### src/rtl/divider_bank_pkg.sv
// Shared types and constants for the divider bank.
// Channel FSM states and mode encodings.
package divider_bank_pkg;

    typedef enum logic {
        DIVCH_IDLE,
        DIVCH_RUN
    } divch_state_t;

    localparam logic MODE_PERIODIC = 1'b0;
    localparam logic MODE_ONESHOT  = 1'b1;

endpackage

### src/rtl/divider_channel.sv
// One programmable tick channel.
// Holds the IDLE/RUN FSM, the counter and the tick flop.
module divider_channel
    import divider_bank_pkg::*;
#(
    parameter int WIDTH = 16
) (
    input  logic             clk,
    input  logic             reset,
    input  logic             en,
    input  logic             ch_en,
    input  logic             mode,
    input  logic             load,
    input  logic [WIDTH-1:0] period,
    output logic             tick,
    output logic             busy,
    output logic [WIDTH-1:0] count
);

    divch_state_t     state;
    divch_state_t     state_d;
    logic [WIDTH-1:0] count_d;
    logic             tick_d;

    always_ff @(posedge clk) begin
        if (reset) begin
            state <= DIVCH_IDLE;
            count <= '0;
            tick  <= 1'b0;
        end else begin
            state <= state_d;
            count <= count_d;
            tick  <= tick_d;
        end
    end

    always_comb begin
        state_d = state;
        count_d = count;
        tick_d  = 1'b0;
        unique case (state)
            DIVCH_IDLE: begin
                if (load || (mode == MODE_PERIODIC && ch_en && en)) begin
                    state_d = DIVCH_RUN;
                    count_d = '0;
                end
            end
            DIVCH_RUN: begin
                // Load beats a coincident terminal event and ignores enables.
                if (load) begin
                    count_d = '0;
                end else if (en && ch_en) begin
                    if (count >= period) begin
                        count_d = '0;
                        tick_d  = 1'b1;
                        if (mode == MODE_ONESHOT)
                            state_d = DIVCH_IDLE;
                    end else begin
                        count_d = count + WIDTH'(1);
                    end
                end
            end
            default: begin
                state_d = DIVCH_IDLE;
                count_d = '0;
            end
        endcase
    end

    assign busy = (state == DIVCH_RUN);

endmodule

### src/rtl/divider_bank.sv
// Multi-channel programmable tick generator.
// NCH independent divider_channel instances sharing one clock.
module divider_bank
    import divider_bank_pkg::*;
#(
    parameter int NCH   = 4,
    parameter int WIDTH = 16
) (
    input  logic                      clk,
    input  logic                      reset,
    input  logic                      en,
    input  logic [NCH-1:0]            ch_en,
    input  logic [NCH-1:0]            mode,
    input  logic [NCH-1:0]            load,
    input  logic [NCH-1:0][WIDTH-1:0] period,
    output logic [NCH-1:0]            tick,
    output logic [NCH-1:0]            busy,
    output logic [NCH-1:0][WIDTH-1:0] count
);

    for (genvar i = 0; i < NCH; i++) begin : g_ch
        divider_channel #(
            .WIDTH(WIDTH)
        ) u_ch (
            .clk   (clk),
            .reset (reset),
            .en    (en),
            .ch_en (ch_en[i]),
            .mode  (mode[i]),
            .load  (load[i]),
            .period(period[i]),
            .tick  (tick[i]),
            .busy  (busy[i]),
            .count (count[i])
        );
    end

endmodule

### config.mk
export PLATFORM = asap7
export DESIGN_NAME = divider_bank
export DESIGN_NICKNAME = d
export VERILOG_FILES = /design/src/rtl/divider_bank_pkg.sv /design/src/rtl/divider_channel.sv /design/src/rtl/divider_bank.sv
export SDC_FILE = /design/constraint.sdc
export NUM_CORES = 1
export LEC_CHECK = 0
export BUFFER_PORTS_ARGS = -buffer_cell BUFx2_ASAP7_75t_R
export CORE_ASPECT_RATIO = 0.6
export CORE_UTILIZATION = 27
export CORNER = WC
export CTS_BUF_LIST = BUFx8_ASAP7_75t_R
export CTS_CLUSTER_SIZE = 14
export DETAILED_ROUTE_END_ITERATION = 6
export PLACE_DENSITY = 0.56
export SYNTH_ARGS = -nofsm -noshare
export SYNTH_HDL_FRONTEND = slang
export SYNTH_HIERARCHICAL = 1
export SYNTH_MINIMUM_KEEP_SIZE = 0
export SYNTH_SLANG_ARGS = --single-unit
### constraint.sdc
# times in ps, capacitances in fF
create_clock -name clk -period 920 [get_ports clk]
set_clock_uncertainty 5 [all_clocks]
set_input_delay 230 -clock clk [delete_from_list [all_inputs] [get_ports clk]]
set_output_delay 230 -clock clk [all_outputs]
set_load 1 [all_outputs]
# ---- Word level (Yosys, flattened, before mapping)
# Cells that the tools add are included.
dict set report classes {
  eq_ne 8
  bitwise_logic 12
  order_cmp 4
  div 0
  reduce_logical 24
  mul 0
  shifts 0
  add_sub_neg 4
  n_mux 48
}
# cell count
set op_table {}
lappend op_table {{$mux 16} 16}
lappend op_table {{$pmux 16 s2} 4}
lappend op_table {{$add 16x1->16 const B} 4}
lappend op_table {{$ge 16x16->1} 4}
lappend op_table {{$mux 1} 24}
lappend op_table {{$reduce_or 4->1} 4}
lappend op_table {{$logic_and 1x1->1} 12}
lappend op_table {{$ne 3x3->1 const B} 4}
lappend op_table {{$not 1->1} 12}
lappend op_table {{$ne 2x1->1 const B} 4}
lappend op_table {{$pmux 1 s2} 4}
lappend op_table {{$reduce_and 2->1} 4}
lappend op_table {{$logic_or 1x1->1} 4}
dict set report word_totals {
  ramBits 0
  mem_count 0
  output_inout_bits 72
  romBits 0
  latch_bits 0
  register_bits 72
  word_cells 112
}

# ---- Depth between registers and ports, before layout
# Gate-level depths: netlist (run 1).
dict set report logic_depth {
  ltp_word 6
  mapped_depth 8
  depth_no_buf 6
}

# ---- By module
# The synthesis (run 1) kept the hierarchy.
# mod seq_area_each_um2 n_inst area_each_um2 cells_per_inst
set by_module_without_submodules {}
lappend by_module_without_submodules {{divider_channel (g_ch[0].u_ch ...)} 5.249 3 21.097 181}
lappend by_module_without_submodules {{divider_channel (g_ch[3].u_ch)} 5.249 1 16.796 136}

# ---- Least setup slack after synthesis (run 1)
# OpenSTA, ideal clock, no wires.
dict set report synth_path {
  path_type {input-to-reg}
  startpoint {input port period[60] in the netlist's numbering}
  endpoint {register g_ch[3].u_ch.count[12]}
  t_arrival_ps 586.8
  n_path_buf 1
  t_required_ps 907.1
  slack_ps 320.3
  stages 7
  path_cell_list {XNOR2x1 > OR5x1 > OR5x1 > AO21x1 > AO32x1 > OA211x2 > BUFx6f}
}
dict set report synth_via {
  elab_chain_cells 5
}
# element line_no
set synth_rtl {}
lappend synth_rtl {{start: declaration} divider_bank.sv:15} ;# input logic [NCH-1:0][WIDTH-1:0] period,
lappend synth_rtl {{$ge 16x16->1} divider_channel.sv:53} ;# if (count >= period) begin
lappend synth_rtl {{$mux 16} divider_channel.sv:53}
lappend synth_rtl {{$mux 16} divider_channel.sv:52} ;# end else if (en && ch_en) begin
lappend synth_rtl {{$mux 16} divider_channel.sv:50} ;# if (load) begin
lappend synth_rtl {{$pmux 16 s2} divider_channel.sv:41} ;# unique case (state)
lappend synth_rtl {{end signal: assignment} divider_channel.sv:32} ;# count <= count_d;
lappend synth_rtl {{end: declaration} divider_channel.sv:17} ;# output logic [WIDTH-1:0] count
# No other way between the ends. The select of a mux whose other input is x is not followed.
# A chain may end at the register's enable or synchronous reset.

# ---- Worst setup path in the final report (run 1)
dict set report layout_path {
  startpoint {input port period[63] in the netlist's numbering}
  endpoint {register g_ch[3].u_ch.count[8]}
}
# The elaborated chain is that of the path after synthesis.

==> metrics.md, run 1 <==
| Metric | Value |
|---|---|
| Port bufs | `150` |
| WL M2 | `~950 um` |
| GR Overflow Total | `0` |
| Gpl congestion | `0.552` |
| CTS root buffer | `BUFx8` |
| Post-Route Setup TNS | `0 ps` |
| Row count | `49` |
| Worst Path Max Fanout | `16` |
| Final instance area | `92.0 um^2` |
| First-pass GRT wire length | `roughly 3.1 mm` |
| Worst setup EP type | `flop` |
| Clk sinks | `~70` |
| Syn Area/Cell | `about 0.12 um^2` |
| Wire length on M4 | `between 200 and 250 um` |
| Share of post-route cells with drive strength above 1 | `between 40% and 50%` |
| NumNets Final | `869` |
| Net Count, Synth | `between 700 and 800` |
| Initial core utilization | `a little over a quarter` |
| Leakage power | `between 1000 and 1500 nW` |
| Final hold viol count | `0` |
| Residual DRC | `0` |
| Final period utilization | `65.1%` |
| Antenna Cells | `0` |
| Max VDD drop | `around 0.63 mV` |
| Maximum root-to-sink buffer count | `2` |
| Gr usage total | `under 10%` |
| CP Launch Type | `input pin` |
| Asr flop ratio synth | `0%` |
| Setup crit end | `g_ch[3].u_ch/count[8]` |
| Routed Antenna Nets | `0` |
| HPWL Detailed | `between 1.5 and 2 mm` |
| Worst Hold Class | `reg -> reg` |
| Outcome | `completed` |
| Die area | `about 370 um^2` |
| CTS buffer count | `9` |
| CTS tree | `done` |
| Crit. Startpoint | `period[63]` |
| Required @ worst endpoint | `984 ps` |
| Vias in the first global route | `approximately 6000` |
| Post-synthesis cell type count | `29` |
| Final min period | `between 500 and 600 ps` |
| Core area | `a little under 300 um^2` |
| Final WL | `a little over 2 mm` |
| Kind of critical path | `in -> reg` |
| CTS hold repair buffers | `0` |
| Max Slew Vio Count | `0` |
| Synth Instances | `~680` |
| Initial drt markers | `between 150 and 200` |
| Setup Buffers After CTS | `0` |
| DR vias | `roughly 6700` |
| IO Count | `151` |
| Max-cap violations | `0` |
| RSZ-0062 raised after global routing | `false` |
| Chip Width | `roughly 24 um` |
| Hold path cells | `2` |
| R2r worst-path depth | `6` |
| H-tree depth reported by CTS | `3` |
| Seq/Total Area, Yosys | `between 20% and 30%` |
| Clock slew at reported path FFs | `22 ps` |
| CP arrival | `663 ps` |
| Pwr dens | `about 1700 mW/mm^2` |
| Worst relative slew slack | `between 40% and 50%` |
| Die span in y | `about 15 um` |
| Post-cts resize count | `0` |
| Area growth from synthesis to layout | `14.8%` |
| Flop and latch count out of synthesis | `between 70 and 80` |
| Avg WL per Cell | `roughly 2.3 um` |
| Area after DPL | `89.9 um^2` |
| DR pass1 iterations | `4` |
| Filler instances | `about 1400` |
| Largest net degree at the start of global routing | `20` |
| RR Endpoint | `g_ch[3].u_ch/count[8]` |
| WL M3 | `between 700 and 800 um` |
| Area of the mapped netlist | `about 80 um^2` |
| Worst skew pair latency | `78 ps` |
| Max Freq | `roughly 1700 MHz` |
| Setup-failing EPs final | `0` |
| Fin Hold WS | `around 110 ps` |
| Ys flop type | `DFFHQNx1` |
| R2r setup slk | `about 380 ps` |
| Worst-Margin Slew | `roughly 170 ps` |
| Synthesis Warnings | `36` |
| Commonest non-fill, non-tap cell in the layout | `BUFx2` |
| Avg Vias per Cell | `between 7 and 8` |
| Most frequent cells in the layout | `BUFx2, INVx1, DFFHQNx1` |
| Worst R2R Start | `g_ch[3].u_ch/count[12]` |
## how the worst min path moves through the flow
stage	start	endpoint
2_1_floorplan	g_ch[3].u_ch/count[5]	g_ch[3].u_ch/count[5]
3_3_place_gp	g_ch[3].u_ch/busy	g_ch[3].u_ch/busy
3_5_place_dp	g_ch[3].u_ch/busy	g_ch[3].u_ch/busy
4_1_cts	g_ch[3].u_ch/busy	g_ch[3].u_ch/busy
5_1_grt	g_ch[3].u_ch/busy	g_ch[3].u_ch/busy
6_report	g_ch[3].u_ch/busy	g_ch[3].u_ch/busy
## metrics by stage
| stage | utilization [%] | setup slack, ps | std cells | power (W) |
|---|---|---|---|---|
| after CTS | 31.3 | 329 | 893 | 0.000155 |
| final | 31.3 | 321 | 893 | 0.000154 |
| after global routing | 31.3 | 313 | 893 | 0.000159 |
| after detailed placement | 30.6 | 245 | 877 | 0.0000995 |
| after floorplan | - | 320 | 679 | 0.0000910 |
| after global placement | 30.6 | 247 | 877 | 0.0000995 |
## cells by family (layout without fill, tap and decap cells)
logic type / count (synthesis) / in the layout / synth area share [%]
and+or+nand+nor: 248 / 248 / 29.0
AOI/OAI and AO/OA: 145 / 145 / 21.8
DFF: 72 / 72 / 26.2
adders and majority gates: 9 / 9 / 1.47
buffers and inverters: 151 / 267 / 10.6
xor gates and xnor gates: 54 / 54 / 11.0
## final cells by class
type                       instances  area (um^2)  area share, %
clock buffer                      10         1.75           1.90
clock inverter                     6        0.321          0.349
inverter                          99         4.33           4.71
multi-input combinational        456         50.6           55.1
sequential                        72         21.0           22.8
tap                               98         2.86           3.11
timing repair buffer             152         11.1           12.0
## synth_stat cells, drive strengths merged (7+ instances only)
cell / count / share of area (%)
AND2: 38 / 4.2
AND3: 37 / 4.0
AND4: 18 / 2.3
AO21: 25 / 2.7
AO221: 13 / 2.4
AO32: 7 / 1.0
AOI211: 10 / 2.2
BUF: 52 / 5.2
DFFHQN: 72 / 26
INV: 99 / 5.4
MAJ: 9 / 1.5
NAND2: 20 / 2.2
NOR2: 41 / 4.5
OA21: 13 / 1.7
OA211: 46 / 6.7
OA22: 16 / 2.9
OAI21: 11 / 1.6
OR2: 14 / 1.5
OR3: 28 / 3.1
OR4: 26 / 3.3
OR5: 17 / 2.5
XNOR2: 54 / 11
## per-layer routing
metal	track usage, %	vias up	share of wire, %
M1	-	2591	-
M2	17.3	3555	47
M3	9.90	441	37
M4	3.28	95	12
M5	2.14	0	4.6
M6	0	0	0
M7	0	-	0
## critical path, cell delays in order
cell and delay, ps:
BUFx2 30, XNOR2x1 34, OR5x1 75, OR5x1 62
AO21x1 42, AO32x1 95, OA211x2 92
## power by group
group | switching (W) | total, W | internal, W
combinational | 0.0000112 | 0.0000222 | 0.00000997
sequential | 0.000000936 | 0.0000748 | 0.0000737
clock | 0.0000268 | 0.0000568 | 0.0000299
total | 0.0000390 | 0.000154 | 0.000114
## sequential cells by signal, indices dropped and copies added (netlist names)
register / count
g_ch.u_ch/tick: 4
g_ch.u_ch/count: 64
g_ch.u_ch/busy: 4
Power figures use the tool's default switching activity.
==> inputs of run 2 (changes only) <==
--- a/config.mk
+++ b/config.mk
@@ -12,7 +12,7 @@
 export CTS_BUF_LIST = BUFx8_ASAP7_75t_R
 export CTS_CLUSTER_SIZE = 14
 export DETAILED_ROUTE_END_ITERATION = 6
-export PLACE_DENSITY = 0.56
+export PLACE_DENSITY = 0.57
 export SYNTH_ARGS = -nofsm -noshare
 export SYNTH_HDL_FRONTEND = slang
 export SYNTH_HIERARCHICAL = 1
==> constraint.sdc (replaced) <==
# times in ps, capacitances in fF
create_clock -name clk -period 520 [get_ports clk]
set_clock_uncertainty 5 [all_clocks]
set_input_delay 130 -clock clk [delete_from_list [all_inputs] [get_ports clk]]
set_output_delay 130 -clock clk [all_outputs]
set_load 1 [all_outputs]
==> run 2 against run 1 <==
  * Global-route usage increased by 0.34 points
  * Final area increased by 6.9%
  * Core utilization rose by 2.2 points
  * Register-to-register slack worse by 360 ps
  * Critical path depth is 1 lower
  * Combinational power up 91%
  * Critical endpoint is now g_ch[2].u_ch/count[14]
  * Final cell count rose by 9.2%
  * Die area unchanged
  * Largest power group unchanged
  * Critical path type is now reg -> reg
==> metrics.md, run 2 (same netlist as run 1, synthesis figures left out) <==
| Metric | Value |
|---|---|
| Outcome | `completed` |
| Sequential share of power | `about 47%` |
| H-tree depth reported by CTS | `3` |
| Die span in y | `around 15 um` |
| Clock power share | `about 38%` |
| Commonest non-fill, non-tap cell in the layout | `BUFx2` |
| Setup-failing EPs final | `0` |
| CTS buffer count | `9` |
| Area growth from synthesis to layout | `22.8%` |
| Final WL | `approximately 2.1 mm` |
| Switching power | `0.0000708 W` |
| Final min period | `approximately 500 ps` |
| Clock slew at reported path FFs | `approximately 24 ps` |
| CTS tree | `done` |
| Seq. cell area | `21.0 um^2` |
| Kind of critical path | `reg -> reg` |
| HPWL Detailed | `roughly 1.7 mm` |
| GRT M3 Usage | `between 10% and 20%` |
| NumNets Final | `roughly 950` |
| Comb pwr share | `about 15%` |
| CP Launch Type | `flop` |
| IO Count | `151` |
| Filler instances | `1397` |
| Final core utilization | `between 30% and 40%` |
| CP arrival | `between 500 and 600 ps` |
| Core area | `slightly below 300 um^2` |
| Initial drt markers | `approximately 200` |
| Row count | `49` |
| Vias in the first global route | `6255` |
| Max VDD drop | `about 1.1 mV` |
| Int Power | `~0.00021 W` |
| M2 usage | `around 18%` |
| Worst Hold Class | `in -> reg` |
| Share of post-route cells with drive strength above 1 | `between 40% and 50%` |
| Maximum root-to-sink buffer count | `2` |
| Hold path cells | `3` |
| Gpl congestion | `between 0.5 and 0.6` |
| Worst relative slew slack | `roughly 57%` |
| Required @ worst endpoint | `between 500 and 600 ps` |
| Gr usage total | `under 10%` |
| Largest net degree at the start of global routing | `28` |
| Antenna Cells | `0` |
| Worst setup EP type | `flop` |
| Avg WL per Cell | `2.16 um` |
| Final hold viol count | `0` |
| Final WS setup | `approximately 17 ps` |
| CTS root buffer | `BUFx8` |
| Fin cells | `~980` |
| Pwr dens | `roughly 2900 mW/mm^2` |
| RR Endpoint | `g_ch[2].u_ch/count[14]` |
| DR pass1 iterations | `4` |
| Chip Width | `roughly 24 um` |
| Multi-input logic area | `just over 50 um^2` |
| Gr busiest metal | `M2` |
| Max-cap violations | `0` |
| Grt M4 use | `approximately 2.8%` |
| Worst hold start | `load[1]` |
| Max Slew Vio Count | `0` |
| Post-Place Cells | `960` |
| GR Overflow Total | `0` |
| RSZ-0062 raised after global routing | `false` |
| Residual DRC | `0` |
| Crit. Startpoint | `g_ch[2].u_ch/count[4]` |
| Hold Path Sink | `g_ch[1].u_ch/tick` |
| Post-Route Setup TNS | `0 ps` |
| R2r setup slk | `between 15 and 20 ps` |
| Most frequent cells in the layout | `BUFx2, INVx1, DFFHQNx1` |
| Max reg flops | `64` |
| Final instance area | `98.3 um^2` |
| Worst-Margin Slew | `approximately 140 ps` |
| Avg Vias per Cell | `roughly 7` |
| Leakage power | `1370 nW` |
| Final period utilization | `a little over nine tenths` |
| Biggest register | `g_ch.u_ch/count` |
| Area after DPL | `roughly 96 um^2` |
| Post-Place Worst Slack | `-36.3 ps` |
| Die area | `372 um^2` |
| Worst skew pair latency | `78 ps` |
| Worst R2R Start | `g_ch[2].u_ch/count[4]` |
| Routed Antenna Nets | `0` |
| DR vias | `6936` |
| First-pass GRT wire length | `around 3.2 mm` |
| Port bufs | `150` |
| Initial core utilization | `27.3%` |
| Clk sinks | `between 70 and 80` |
| Setup Buffers After CTS | `0` |
| Max Freq | `1990 MHz` |
| Worst Path Max Fanout | `4` |
| Switching Share | `between 20% and 30%` |
| R2r worst-path depth | `6` |
run 2: area by class of cell:
cell class                      instances  area share, %
Clock inverter                          4          0.252
Clock buffer                           11           1.96
Sequential cell                        72           21.3
Inverter                               99           4.40
Multi-Input combinational cell        456           51.5
Timing Repair Buffer                  235           17.6
Tap cell                               98           2.91
run 2: how the worst max path moves through the flow:
stage	slack [ps]	to	cells after the start
5_1_grt	8	g_ch[2].u_ch/count[14]	6
6_report	17	g_ch[2].u_ch/count[14]	6
3_3_place_gp	-32	g_ch[2].u_ch/count[15]	7
2_1_floorplan	5	g_ch[0].u_ch/count[15]	7
3_5_place_dp	-36	g_ch[2].u_ch/tick	7
4_1_cts	16	g_ch[2].u_ch/count[12]	6
run 2: timing repair:
item                                    in CTS  in global routing
hold buffers                                 0                  0
endpoints found under the setup margin       0                  6
resized for setup                            0                  1
run 2: per-stage QoR:
step / total power (W) / hold WS (ps)
detailed placement: 0.000178 / 110
floorplan: 0.000160 / 102
global route: 0.000290 / 88.4
CTS: 0.000283 / 87.4
finish: 0.000281 / 93.9
global placement: 0.000178 / 108
run 2: layer usage:
layer	wire length [um]	part of all wire, %	vias up
M7	0	0	-
M6	0	0	0
M5	137	6.5	2
M4	210	10	108
M3	769	36	438
M2	992	47	3631
M1	-	-	2757
run 2: power groups by stage:
stage	Sequential, W	Clock, W	Combinational [W]
finish	0.000132	0.000107	0.0000425
global route	0.000132	0.000113	0.0000448
CTS	0.000132	0.000109	0.0000426
detailed placement	0.000136	0	0.0000425
global placement	0.000136	0	0.0000425
floorplan	0.000136	0	0.0000242
run 2: critical path, stage by stage, from the launching register on:
cell and delay, ps:
DFFHQNx1 106, OR5x1 93, OR5x1 89, OR4x1 76, OR4x1 62, INVx1 15, AO221x1 36
==> inputs of run 3 (changes only) <==
--- a/config.mk
+++ b/config.mk
@@ -12,7 +12,6 @@
 export CTS_BUF_LIST = BUFx8_ASAP7_75t_R
 export CTS_CLUSTER_SIZE = 14
 export DETAILED_ROUTE_END_ITERATION = 6
-export PLACE_DENSITY = 0.57
 export SYNTH_ARGS = -nofsm -noshare
 export SYNTH_HDL_FRONTEND = slang
 export SYNTH_HIERARCHICAL = 1
==> run 3 against run 2 <==
  * Non-clock buffer count is 1 lower
  * Largest power group unchanged
  * Combinational power about the same
  * Final area fell by 0.12%
  * Core utilization is essentially flat
==> metrics.md, run 3 (same netlist as run 1, synthesis figures left out) <==
| Metric | Value |
|---|---|
| Core area | `roughly 290 um^2` |
| CP Launch Type | `flop` |
| Worst relative slew slack | `between 50% and 60%` |
| Post-cts resize count | `0` |
| Worst Path Max Fanout | `4` |
| RSZ-0062 raised after global routing | `false` |
| Leakage power | `around 1400 nW` |
| Die area | `around 370 um^2` |
| Initial core utilization | `between 20 and 30%` |
| Biggest register | `g_ch.u_ch/count` |
| Share of post-route cells with drive strength above 1 | `just under 50%` |
| Max Freq | `1990 MHz` |
| Initial drt markers | `between 100 and 150` |
| NumNets Final | `between 900 and 1000` |
| Final WL | `roughly 2.1 mm` |
| Port bufs | `150` |
| Kind of critical path | `reg -> reg` |
| Required @ worst endpoint | `573 ps` |
| Avg WL per Cell | `about 2.2 um` |
| Clk sinks | `72` |
| Worst Hold Class | `in -> reg` |
| Largest net degree at the start of global routing | `19` |
| DR vias | `7067` |
| Max Slew Vio Count | `0` |
| Final period utilization | `between 90% and 100%` |
| Worst R2R Start | `g_ch[1].u_ch/count[4]` |
| WL M2 | `approximately 990 um` |
| Post-Place Cells | `959` |
| WL M3 | `approximately 840 um` |
| Cell Chain, Critical Path | `OR5x1, OR5x1, OR4x1, OR4x1, INVx1, AO221x1` |
| Avg Vias per Cell | `~7.2` |
| Antenna Cells | `0` |
| R2r setup slk | `18 ps` |
| Crit. Startpoint | `g_ch[1].u_ch/count[4]` |
| Commonest non-fill, non-tap cell in the layout | `BUFx2` |
| IO Count | `roughly 150` |
| Worst setup EP type | `flop` |
| RR Endpoint | `g_ch[1].u_ch/count[14]` |
| H-tree depth reported by CTS | `3` |
| CTS root buffer | `BUFx8` |
| Outcome | `completed` |
| GR Overflow Total | `0` |
| Worst-Margin Slew | `159 ps` |
| Row count | `49` |
| Gpl congestion | `between 0.5 and 0.6` |
| Setup crit end | `g_ch[1].u_ch/count[14]` |
| Wire length on M4 | `230 um` |
| Fin cells | `975` |
| Vias in the first global route | `6421` |
| Routed Antenna Nets | `0` |
| CTS tree | `done` |
| Area growth from synthesis to layout | `22.6%` |
| Power Total | `about 0.00028 W` |
| Residual DRC | `0` |
| CTS buffer count | `9` |
| Final hold viol count | `0` |
| Most frequent cells in the layout | `BUFx2, INVx1, DFFHQNx1` |
| Clock slew at reported path FFs | `around 24 ps` |
| R2r worst-path depth | `6` |
| Die span in y | `around 15 um` |
| CTS hold repair buffers | `0` |
| Max VDD drop | `1.32 mV` |
| Max-cap violations | `0` |
| Chip Width | `24.2 um` |
| DR pass1 iterations | `3` |
| Pwr dens | `between 2000 and 3000 mW/mm^2` |
| Final WS setup | `roughly 18 ps` |
| Setup Buffers After CTS | `0` |
| Setup-failing EPs final | `0` |
| CP arrival | `around 550 ps` |
| First-pass GRT wire length | `around 3.3 mm` |
| Maximum root-to-sink buffer count | `2` |
| HPWL Detailed | `about 1.8 mm` |
| Max reg flops | `between 60 and 70` |
| Post-Place Worst Slack | `-25.3 ps` |
| Delay of the slowest cell on the worst path | `between 90 and 100 ps` |
| Gr usage total | `between 7 and 8%` |
| Worst skew pair latency | `between 70 and 80 ps` |
| Slowest cell on crit path | `OR5x1` |
| Final min period | `between 500 and 600 ps` |
## run 3: layout make-up
type / count / area (um^2)
tap: 98 / 2.86
clock buffer: 10 / 1.75
fill: 1445 / 195
timing repair buffer: 234 / 17.2
clock inverter: 6 / 0.423
multi-input combinational: 456 / 50.6
inverter: 99 / 4.33
sequential: 72 / 21.0
## run 3: power by group
part	internal (W)	total, W	switching [W]
Sequential	0.000130	0.000132	0.00000122
Clock	0.0000544	0.000105	0.0000507
Combinational	0.0000201	0.0000422	0.0000209
Total	0.000205	0.000279	0.0000728
## run 3: critical path: cells and delay by family, from the launching register on
family	cells	cell delay, ps
AOI/OAI and AO/OA	1	36
DFF	1	95
buffers and inverters	1	15
and+or+nand+nor	4	330
## run 3: how the worst min path moves through the flow
stage                           from                    end  slack, ps  depth (start not counted)
6_report                     load[2]      g_ch[2].u_ch/tick         92                          3
4_1_cts                      load[2]      g_ch[2].u_ch/tick         89                          3
3_5_place_dp   g_ch[3].u_ch/count[5]  g_ch[3].u_ch/count[5]        108                          2
5_1_grt                      load[2]      g_ch[2].u_ch/tick         90                          3
2_1_floorplan  g_ch[3].u_ch/count[5]  g_ch[3].u_ch/count[5]        102                          2
3_3_place_gp       g_ch[3].u_ch/busy      g_ch[3].u_ch/busy        109                          2
## run 3: through the flow
step | area [um^2] | hold WS [ps] | util (%) | setup TNS, ps
after floorplan | 80.1 | 102 | - | 0
after global placement | 96.1 | 109 | 32.7 | -998
after detailed placement | 96.1 | 108 | 32.7 | -1033
after CTS | 98.2 | 89.5 | 33.5 | 0
after global routing | 98.2 | 89.9 | 33.5 | 0
final | 98.2 | 92.2 | 33.5 | 0
## run 3: routing by layer
metal  part of all wire, %  global-route usage, %  vias to the layer above
M7                       0                      0                        -
M6                       0                      0                        0
M5                     3.6                   1.61                        0
M4                      11                   2.94                       97
M3                      39                   11.5                      495
M2                      46                   18.3                     3721
M1                       -                      -                     2754
